$ cat src/rtl/interrupt_sequencer_pkg.sv
// Shared definitions for the interrupt entry sequencer: state encoding,
// injected-push opcodes and the condition-code width.
package interrupt_sequencer_pkg;

    typedef enum logic [2:0] {
        IDLE     = 3'd0,
        DRAIN    = 3'd1,
        PUSH_PCH = 3'd2,
        PUSH_PCL = 3'd3,
        PUSH_CCR = 3'd4,
        VECTOR   = 3'd5,
        ISR      = 3'd6
    } seq_state_e;

    localparam logic [1:0] INJ_NONE = 2'b00;
    localparam logic [1:0] INJ_PCH  = 2'b01;
    localparam logic [1:0] INJ_PCL  = 2'b10;
    localparam logic [1:0] INJ_CCR  = 2'b11;

    localparam int CCR_W = 3;

    // Zero-extend the saved flags into a 16-bit stack word.
    function automatic logic [15:0] ccr_word(input logic [CCR_W-1:0] c);
        return {{(16-CCR_W){1'b0}}, c};
    endfunction

endpackage

$ cat src/rtl/interrupt_sequencer_if.sv
// Signal bundle between the interrupt sequencer (master) and the pipeline
// (slave): request/hazard inputs, push injection and PC redirect outputs.
interface interrupt_sequencer_if;
    import interrupt_sequencer_pkg::*;

    logic             interrupt;
    logic [31:0]      ret_pc;
    logic [CCR_W-1:0] ccr;
    logic             pipe_busy;
    logic             stall;
    logic             inject_ready;
    logic             rti_done;
    logic             fetch_freeze;
    logic             inject_valid;
    logic [1:0]       inject_op;
    logic [15:0]      push_data;
    logic             pc_load;
    logic [31:0]      pc_load_value;
    logic             ack;
    logic             in_isr;

    modport master (
        input  interrupt, ret_pc, ccr, pipe_busy, stall, inject_ready, rti_done,
        output fetch_freeze, inject_valid, inject_op, push_data,
               pc_load, pc_load_value, ack, in_isr
    );

    modport slave (
        output interrupt, ret_pc, ccr, pipe_busy, stall, inject_ready, rti_done,
        input  fetch_freeze, inject_valid, inject_op, push_data,
               pc_load, pc_load_value, ack, in_isr
    );

endinterface

$ cat src/rtl/interrupt_sequencer_edge.sv
// Rising-edge detector on the interrupt line with a sticky pending flag.
// Several edges before the flag is consumed collapse into one request.
module int_edge_latch (
    input  logic clk,
    input  logic rst,
    input  logic irq_i,
    input  logic clr_i,
    output logic pending_o
);

    logic int_q;
    logic pend_q;
    logic pend_d;

    // A fresh edge wins over a clear arriving in the same cycle.
    always_comb begin
        pend_d = (irq_i & ~int_q) | (pend_q & ~clr_i);
    end

    // Line history and pending flag registers.
    always_ff @(posedge clk or negedge rst) begin
        if (!rst) begin
            int_q  <= 1'b0;
            pend_q <= 1'b0;
        end else begin
            int_q  <= irq_i;
            pend_q <= pend_d;
        end
    end

    assign pending_o = pend_q;

endmodule

$ cat src/rtl/interrupt_sequencer.sv
// Interrupt entry sequencer: waits for a safe slot, freezes fetch, drains the
// pipe, injects PC-high / PC-low / CCR pushes, redirects to the vector and
// blocks nesting until RTI completes. All outputs are registered.
module interrupt_sequencer
    import interrupt_sequencer_pkg::*;
#(
    parameter logic [31:0] VECTOR_ADDR  = 32'h0000_0000,
    parameter int          DRAIN_CYCLES = 3
) (
    input  logic                 clk,
    input  logic                 rst,
    interrupt_sequencer_if.master bus
);

    seq_state_e       state_q, state_d;
    logic [3:0]       cnt_q, cnt_d;
    logic [31:0]      saved_pc_q, saved_pc_d;
    logic [CCR_W-1:0] saved_ccr_q, saved_ccr_d;
    logic             pending;
    logic             pend_clr;

    logic        freeze_q, freeze_d;
    logic        valid_q, valid_d;
    logic [1:0]  op_q, op_d;
    logic [15:0] data_q, data_d;
    logic        pcl_q, pcl_d;
    logic [31:0] pcv_q, pcv_d;
    logic        ack_q, ack_d;
    logic        isr_q, isr_d;

    int_edge_latch u_edge (
        .clk       (clk),
        .rst       (rst),
        .irq_i     (bus.interrupt),
        .clr_i     (pend_clr),
        .pending_o (pending)
    );

    // Next-state logic: slot acceptance, drain countdown, push handshakes.
    always_comb begin
        state_d     = state_q;
        cnt_d       = cnt_q;
        saved_pc_d  = saved_pc_q;
        saved_ccr_d = saved_ccr_q;
        pend_clr    = 1'b0;
        case (state_q)
            IDLE: begin
                if (pending && !bus.pipe_busy && !bus.stall) begin
                    state_d     = DRAIN;
                    cnt_d       = 4'(DRAIN_CYCLES - 1);
                    saved_pc_d  = bus.ret_pc;
                    saved_ccr_d = bus.ccr;
                    pend_clr    = 1'b1;
                end
            end
            DRAIN: begin
                if (cnt_q == 4'd0) state_d = PUSH_PCH;
                else               cnt_d   = cnt_q - 4'd1;
            end
            PUSH_PCH: if (bus.inject_ready) state_d = PUSH_PCL;
            PUSH_PCL: if (bus.inject_ready) state_d = PUSH_CCR;
            PUSH_CCR: if (bus.inject_ready) state_d = VECTOR;
            VECTOR:   state_d = ISR;
            ISR:      if (bus.rti_done) state_d = IDLE;
            default:  state_d = IDLE;
        endcase
    end

    // Output decode from the upcoming state so every output is a flop.
    always_comb begin
        freeze_d = 1'b0;
        valid_d  = 1'b0;
        op_d     = INJ_NONE;
        data_d   = 16'h0000;
        pcl_d    = 1'b0;
        pcv_d    = VECTOR_ADDR;
        ack_d    = 1'b0;
        isr_d    = 1'b0;
        case (state_d)
            DRAIN: freeze_d = 1'b1;
            PUSH_PCH: begin
                freeze_d = 1'b1;
                valid_d  = 1'b1;
                op_d     = INJ_PCH;
                data_d   = saved_pc_d[31:16];
            end
            PUSH_PCL: begin
                freeze_d = 1'b1;
                valid_d  = 1'b1;
                op_d     = INJ_PCL;
                data_d   = saved_pc_d[15:0];
            end
            PUSH_CCR: begin
                freeze_d = 1'b1;
                valid_d  = 1'b1;
                op_d     = INJ_CCR;
                data_d   = ccr_word(saved_ccr_d);
            end
            VECTOR: begin
                pcl_d = 1'b1;
                ack_d = 1'b1;
                isr_d = 1'b1;
            end
            ISR:     isr_d = 1'b1;
            default: ;
        endcase
    end

    // State, saved context and output registers; reset abandons any sequence.
    always_ff @(posedge clk or negedge rst) begin
        if (!rst) begin
            state_q     <= IDLE;
            cnt_q       <= 4'd0;
            saved_pc_q  <= 32'h0;
            saved_ccr_q <= '0;
            freeze_q    <= 1'b0;
            valid_q     <= 1'b0;
            op_q        <= INJ_NONE;
            data_q      <= 16'h0000;
            pcl_q       <= 1'b0;
            pcv_q       <= 32'h0;
            ack_q       <= 1'b0;
            isr_q       <= 1'b0;
        end else begin
            state_q     <= state_d;
            cnt_q       <= cnt_d;
            saved_pc_q  <= saved_pc_d;
            saved_ccr_q <= saved_ccr_d;
            freeze_q    <= freeze_d;
            valid_q     <= valid_d;
            op_q        <= op_d;
            data_q      <= data_d;
            pcl_q       <= pcl_d;
            pcv_q       <= pcv_d;
            ack_q       <= ack_d;
            isr_q       <= isr_d;
        end
    end

    assign bus.fetch_freeze  = freeze_q;
    assign bus.inject_valid  = valid_q;
    assign bus.inject_op     = op_q;
    assign bus.push_data     = data_q;
    assign bus.pc_load       = pcl_q;
    assign bus.pc_load_value = pcv_q;
    assign bus.ack           = ack_q;
    assign bus.in_isr        = isr_q;

endmodule

$ cat src/flat_wrapper.sv
// flat-port wrapper written by rule: the top's interface ports become plain ports
module interrupt_sequencer_flat import interrupt_sequencer_pkg::*;
#(
    parameter logic [31:0] VECTOR_ADDR  = 32'h0000_0000,
    parameter int          DRAIN_CYCLES = 3
)
  (clk, rst, bus_interrupt, bus_ret_pc, bus_ccr, bus_pipe_busy, bus_stall, bus_inject_ready, bus_rti_done, bus_fetch_freeze, bus_inject_valid, bus_inject_op, bus_push_data, bus_pc_load, bus_pc_load_value, bus_ack, bus_in_isr);
  interrupt_sequencer_if bus_i ();
  input  logic clk;
  input  logic rst;
  input wire logic [$bits(bus_i.interrupt)-1:0] bus_interrupt;
  input wire logic [$bits(bus_i.ret_pc)-1:0] bus_ret_pc;
  input wire logic [$bits(bus_i.ccr)-1:0] bus_ccr;
  input wire logic [$bits(bus_i.pipe_busy)-1:0] bus_pipe_busy;
  input wire logic [$bits(bus_i.stall)-1:0] bus_stall;
  input wire logic [$bits(bus_i.inject_ready)-1:0] bus_inject_ready;
  input wire logic [$bits(bus_i.rti_done)-1:0] bus_rti_done;
  output wire logic [$bits(bus_i.fetch_freeze)-1:0] bus_fetch_freeze;
  output wire logic [$bits(bus_i.inject_valid)-1:0] bus_inject_valid;
  output wire logic [$bits(bus_i.inject_op)-1:0] bus_inject_op;
  output wire logic [$bits(bus_i.push_data)-1:0] bus_push_data;
  output wire logic [$bits(bus_i.pc_load)-1:0] bus_pc_load;
  output wire logic [$bits(bus_i.pc_load_value)-1:0] bus_pc_load_value;
  output wire logic [$bits(bus_i.ack)-1:0] bus_ack;
  output wire logic [$bits(bus_i.in_isr)-1:0] bus_in_isr;
  assign bus_i.interrupt = bus_interrupt;
  assign bus_i.ret_pc = bus_ret_pc;
  assign bus_i.ccr = bus_ccr;
  assign bus_i.pipe_busy = bus_pipe_busy;
  assign bus_i.stall = bus_stall;
  assign bus_i.inject_ready = bus_inject_ready;
  assign bus_i.rti_done = bus_rti_done;
  assign bus_fetch_freeze = bus_i.fetch_freeze;
  assign bus_inject_valid = bus_i.inject_valid;
  assign bus_inject_op = bus_i.inject_op;
  assign bus_push_data = bus_i.push_data;
  assign bus_pc_load = bus_i.pc_load;
  assign bus_pc_load_value = bus_i.pc_load_value;
  assign bus_ack = bus_i.ack;
  assign bus_in_isr = bus_i.in_isr;
  interrupt_sequencer #(.VECTOR_ADDR(VECTOR_ADDR), .DRAIN_CYCLES(DRAIN_CYCLES)) u_core (.clk(clk), .rst(rst), .bus(bus_i));
endmodule
$ cat config.mk
export PLATFORM = asap7
export DESIGN_NAME = interrupt_sequencer_flat
export DESIGN_NICKNAME = d
export VERILOG_FILES = /design/src/rtl/interrupt_sequencer_pkg.sv /design/src/rtl/interrupt_sequencer_if.sv /design/src/rtl/interrupt_sequencer_edge.sv /design/src/rtl/interrupt_sequencer.sv /design/src/flat_wrapper.sv
export SDC_FILE = /design/constraint.sdc
export NUM_CORES = 1
export LEC_CHECK = 0
export BUFFER_PORTS_ARGS = -buffer_cell BUFx2_ASAP7_75t_R
export CORE_MARGIN = 2
export CORE_UTILIZATION = 25
export CORNER = BC
export DETAILED_ROUTE_END_ITERATION = 6
export PLACE_DENSITY = 0.53
export SLEW_MARGIN = 20
export SYNTH_ARGS = -nofsm -noshare
export SYNTH_HDL_FRONTEND = slang
export SYNTH_HIERARCHICAL = 1
export SYNTH_MINIMUM_KEEP_SIZE = 0
export SYNTH_SLANG_ARGS = --single-unit
$ cat constraint.sdc
# times in ps, capacitances in fF
create_clock -name clk -period 235 [get_ports clk]
set_clock_uncertainty 20 [all_clocks]
set_input_delay 47 -clock clk [delete_from_list [all_inputs] [get_ports clk]]
set_output_delay 47 -clock clk [all_outputs]
set_load 2 [all_outputs]
# After elaboration in Yosys (flattened, before gate mapping)
# Cells that the tools add are included.
totals:
  input_bits: 42
  elab_cells: 65
  output_inout_bits: 55
  ff_bits: 66
op_classes:
  muxes: 22
  n_addsub: 1
  eq_ne: 14
  bitwise_logic: 5
  n_reduce_logical: 11
ops:
  columns: ["cell", "n"]
  rows:
  - ["2-to-1 mux 32 bit", 2]
  - ["one-hot mux 16 bit (3 select lines)", 1]
  - ["2-to-1 mux 3 bit", 8]
  - ["one-hot mux 3 bit (7 select lines)", 1]
  - ["== test 3 bit, second input constant", 6]
  - ["== test 3 x 2 -> 1 bit, second input constant", 4]
  - ["2-to-1 mux 4 bit", 2]
  - ["one-hot mux 4 bit (2 select lines)", 1]
  - ["== test 3 x 1 -> 1 bit, second input constant", 2]
  - ["2-to-1 mux 1 bit", 6]
  - ["one-hot mux 2 bit (3 select lines)", 1]
  - ["zero test 4 bit", 1]
  - ["OR reduction 4 bit", 1]
  - ["subtractor 4 x 1 -> 4 bit, second input constant", 1]
  - ["zero test 3 bit", 1]
  - ["AND reduction 3 bit", 1]
  - ["OR reduction 3 bit", 1]
  - ["AND 1 bit", 2]
  - ["logical AND 1 bit", 2]
  - ["zero test 1 bit", 2]
  - ["!= test 2 x 1 -> 1 bit, second input constant", 1]
  - ["!= test 2 bit, second input constant", 1]
  - ["NOT 1 bit", 2]
  - ["nonzero test 2 bit", 1]
  - ["2 further kinds", 2]

# Depth between registers and ports, before layout
depth:
  depth_word: 8
  ltp_mapped: 9
  ltp_nobuf: 7

# Cells and area by module
# Netlist, hierarchy kept.
modules_own_cells:
  columns: ["mod", "instances", "cells_per_inst", "area_each_um2", "seq_area_each_um2"]
  rows:
  - ["interrupt_sequencer", 1, 284, 43.419, 24.261]
  - ["int_edge_latch", 1, 6, 1.064, 0.758]

# Worst setup path before layout
# OpenSTA, ideal clock, no wires.
synth_path:
  kind: "register to register"
  startpoint: "register u_core.state_q[2]"
  endpoint: "register u_core.data_q[0] (netlist: u_core/bus.push_data[0])"
  period_less_slack_ps: 236.0
  path_slack_ps: -1.0
  t_arrival_ps: 201.0
  stages_incl_launch_ff: 8
  path_cell_list: "DFFASRHQNx1 INVx1 OR5x1 BUFx6f INVx5 AOI211x1 AND3x1 AO221x1"
synth_via:
  elab_chain_len: 4
synth_lines:
  columns: ["element", "line", "text"]
  rows:
  - ["start, declared", "interrupt_sequencer.sv:15", "seq_state_e state_q, state_d;"]
  - ["start signal, assigned", "interrupt_sequencer.sv:125", "state_q <= state_d;"]
  - ["== test 3 bit (tied with other cells)", "interrupt_sequencer.sv:46", "case (state_q)"]
  - ["one-hot mux 3 bit (7 select lines)", "interrupt_sequencer.sv:46", null]
  - ["== test 3 bit or == test 3 x 2 -> 1 bit (tied branches)", "interrupt_sequencer.sv:79", "case (state_d)"]
  - ["one-hot mux 16 bit (3 select lines) (*)", "interrupt_sequencer.sv:79", null]
  - ["via u_core.data_d[0]", "interrupt_sequencer.sv:25", "logic [15:0] data_q, data_d;"]
  - ["end signal, assigned", "interrupt_sequencer.sv:132", "data_q <= data_d;"]
  - ["end, declared", "interrupt_sequencer.sv:25", null]
# The timed path passes the listed nets; every way through them passes the cells marked *.
# A chain may end at the register's enable or synchronous reset.

# Worst setup path in the final report
layout_path:
  startpoint: "register u_core.u_edge.pend_q (netlist: u_core/u_edge/pending_o)"
  endpoint: "register u_core.data_q[6] (netlist: u_core/bus.push_data[6])"
layout_lines:
  columns: ["element", "line", "text"]
  rows:
  - ["start, declared", "interrupt_sequencer_edge.sv:12", "logic pend_q;"]
  - ["start signal, assigned", "interrupt_sequencer_edge.sv:27", "pend_q <= pend_d;"]
  - ["logical AND 1 bit (2 in series)", "interrupt_sequencer.sv:48", "if (pending && !bus.pipe_busy && !bus.stall) begin"]
  - ["2-to-1 mux 32 bit", "interrupt_sequencer.sv:48", null]
  - ["2-to-1 mux 32 bit", "interrupt_sequencer.sv:46", null]
  - ["via u_core.saved_pc_d[6]", "interrupt_sequencer.sv:17", "logic [31:0] saved_pc_q, saved_pc_d;"]
  - ["one-hot mux 16 bit (3 select lines)", "interrupt_sequencer.sv:79", null]
  - ["via u_core.data_d[6]", "interrupt_sequencer.sv:25", null]
# The timed path passes the listed nets, and every way through them passes these cells.

==> impl_metrics.yaml <==
cts:
  clock_path_buffers: 2
  clock_sinks: 66
  root_buffer: "BUFx4"
  clk_pin_slew_ps: 16
  htreeDepth: 3
  numCtsBuffers: 9
  post-cts-setup-buffers: 0
  clk_latency_ps: 46
  cts_tree: "done"
worst_setup_path:
  arrival_ps: 243
  crit_chain: "INVx3 > INVx1 > OR5x2 > BUFx6f > NAND2x1 > OA21x2 > AO32x1"
  critPathMaxFanout: 29
  reg2reg_slack_ps: 4
  max_stage_delay_ps: 49
  crit_path_end_kind: "flip-flop"
  critPathLaunchType: "flip-flop"
  path_class: "flip-flop to flip-flop"
  crit_path_top_delay_cell: "OR5x2"
  crit_required_ps: 248
sta:
  timing.fmax_mhz: 4330
  fin_crit_sh: 0.982
  max_slew.worst_pin.slew_ps: 53.5
  finalSetupViolCount: 0
  rsz0062_at_grt: "true"
  relSlewSlack: 0.833
  finalHoldViolCount: 0
  min_period_ps: 231
  report.final.slew_viol_count: 0
pwr:
  ir_worst_vdd_uv: 6090
  totalPowerFinal_w: 0.00186
  p_leak_nw: 26.3
  power_density_nw_per_um2: 31800
yosys:
  synth_area_um2: 44.5
  synthDistinctLibCells: 28
  synth_top_area_share: 0.562
  avgSynthCellArea_um2: 0.153
  netlist_instances: 290
  yosysWarnings: 34
  yosysTopAreaCell: "DFFASRHQNx1"
  synth_area_leaders: "DFFASRHQNx1 56%, OA21x2 8.5%, NAND2x1 7.5%, BUFx2 6.6%, INVx1 3.5%"
  ys_seq_area_frac: 0.562
  ys_seq_elements: 66
grt:
  grt_max_degree: 31
  grt_pass1_vias: 3042
  grt_use_total: 0.0412
  grt_pass1_wl_um: 1590
  grt-ovfl-total: 0
final_layout:
  multiInputGateArea_um2: 13.9
  most-common-layout-cells: "106 x BUFx2, 66 x DFFASRHQNx1, 66 x TIEHIx1, 38 x NAND2x1, 37 x OA21x2"
  finalNetCount: 510
  final_cells: 568
  register_area_um2: 25.0
  nFillCells: 848
  mostFrequentLayoutCell: "BUFx2"
  fin_util: 0.339
  area_growth_pct: 31.3
  insertedDiodeCount: 0
  post_route_cells_drive_above_1_share: 0.407
floorplan:
  core_area_um2: 172
  die_width_um: 17.3
  ioPinCount: 97
  die_h_um: 17.3
  initial_core_util: 0.258
  die-area_um2: 301
  rows: 48
placement:
  dp.cells: 513
  numPortBuffers: 64
  gp_congestion: 0.538
  hpwl_um: 788
detailed_routing:
  vias: 3098
  ant_nets: 0
  via_per_inst: 5.45
  drc: 0
  drtIter0Drc: 63
  wl_per_cell_um: 1.80
  wirelength_um: 1020
  first_pass_iters: 3
run:
  max-cap-violations: 0
status:
  status: "completed"
min_path:
  min_path_type: "input pin to asynchronous set/reset pin"
## cells in the mapped netlist (all sizes together)
cell,n
AO32,13
AND3,8
TIEHI,2
INV,38
AOI211,1
AO21,6
AOI21,4
OR5,1
AO221,3
DFFASRHQN,66
OR2,3
AND2,1
OA21,37
BUF,47
NAND2,38
TIELO,1
OA211,10
AO22,1
OR3,4
AND4,3
XNOR2,1
OAI21,1
XOR2,1
## through the flow
step / hold slack, ps / instance area [um2] / TNS [ps] / setup slack, ps
floorplan: 10.1 / 48.7 / 0 / 5.73
global placement: 21.5 / 53.9 / 0 / 6.11
detailed placement: 21.5 / 53.9 / 0 / 5.46
CTS: 3.46 / 58.4 / 0 / 6.37
global route: 2.87 / 58.4 / -0.496 / -0.395
finish: 5.53 / 58.4 / 0 / 4.32
## final cells by class
class,instances,area share
Sequential cell,66,0.428
Clock inverter,2,0.00250
Multi-Input combinational cell,136,0.237
Timing Repair Buffer,119,0.156
Clock buffer,13,0.0242
Inverter,38,0.0302
Tie cell,98,0.0734
Tap cell,96,0.0479
## report_power, final
part	switching (W)	internal, W
Clock	0.000144	0.000144
Sequential	0.0000739	0.000650
Combinational	0.000407	0.000437
## path summary, 6_finish.rpt
check | from | to | cells past startpoint
max reg2reg | u_core/u_edge/pending_o$_DFF_PN0_ | u_core/bus.push_data[6]$_DFF_PN0_ | 7
max | u_core/u_edge/pending_o$_DFF_PN0_ | u_core/bus.push_data[6]$_DFF_PN0_ | 7
min | rst | u_core/bus.push_data[10]$_DFF_PN0_ | 3
min in group clk | bus_interrupt | u_core/u_edge/int_q$_DFF_PN0_ | 3
max in group asynchronous | rst | u_core/state_q[0]$_DFF_PN0_ | 3
min reg2reg | u_core/u_edge/int_q$_DFF_PN0_ | u_core/u_edge/pending_o$_DFF_PN0_ | 1
## critical path: cells and delay by family, from the launching register on
family | cells | cell delay [ps]
AOI/OAI and AO/OA | 2 | 37
and+or+nand+nor | 2 | 64
DFF | 1 | 46
buffers and inverters | 3 | 37
## metal layers
metal | wire length [um] | GRT usage | vias up
M1 | - | - | 1183
M2 | 400 | 0.0833 | 1690
M3 | 483 | 0.0814 | 156
M4 | 71 | 0.0154 | 69
M5 | 68 | 0.0215 | 0
M6 | 0 | 0 | 0
M7 | 0 | 0 | -
## timing repair
item / in CTS / in global routing
hold endpoints to repair: 53 / 0
hold buffers: 40 / 0
setup endpoints to repair: 0 / 9
resized for setup: 0 / 0
## sequential cells by signal (all words and copies together), names as in the netlist
register / flops
u_core/bus.inject_valid: 1
u_core/u_edge/pending_o: 1
u_core/bus.fetch_freeze: 1
u_core/u_edge/int_q: 1
u_core/bus.push_data: 16
u_core/bus.in_isr: 1
u_core/bus.inject_op: 2
u_core/state_q: 3
u_core/bus.ack: 1
u_core/saved_pc_q: 32
u_core/cnt_q: 4
u_core/saved_ccr_q: 3
## kinds of logic after synthesis
group | Yosys count | synth area share
xor gates and xnor gates | 2 | 0.00721
buffers and inverters | 85 | 0.123
other | 3 | 0.00295
and+or+nand+nor | 58 | 0.117
DFF | 66 | 0.562
AOI/OAI and AO/OA | 76 | 0.187
No activity file was read; power rests on OpenSTA's default activity.
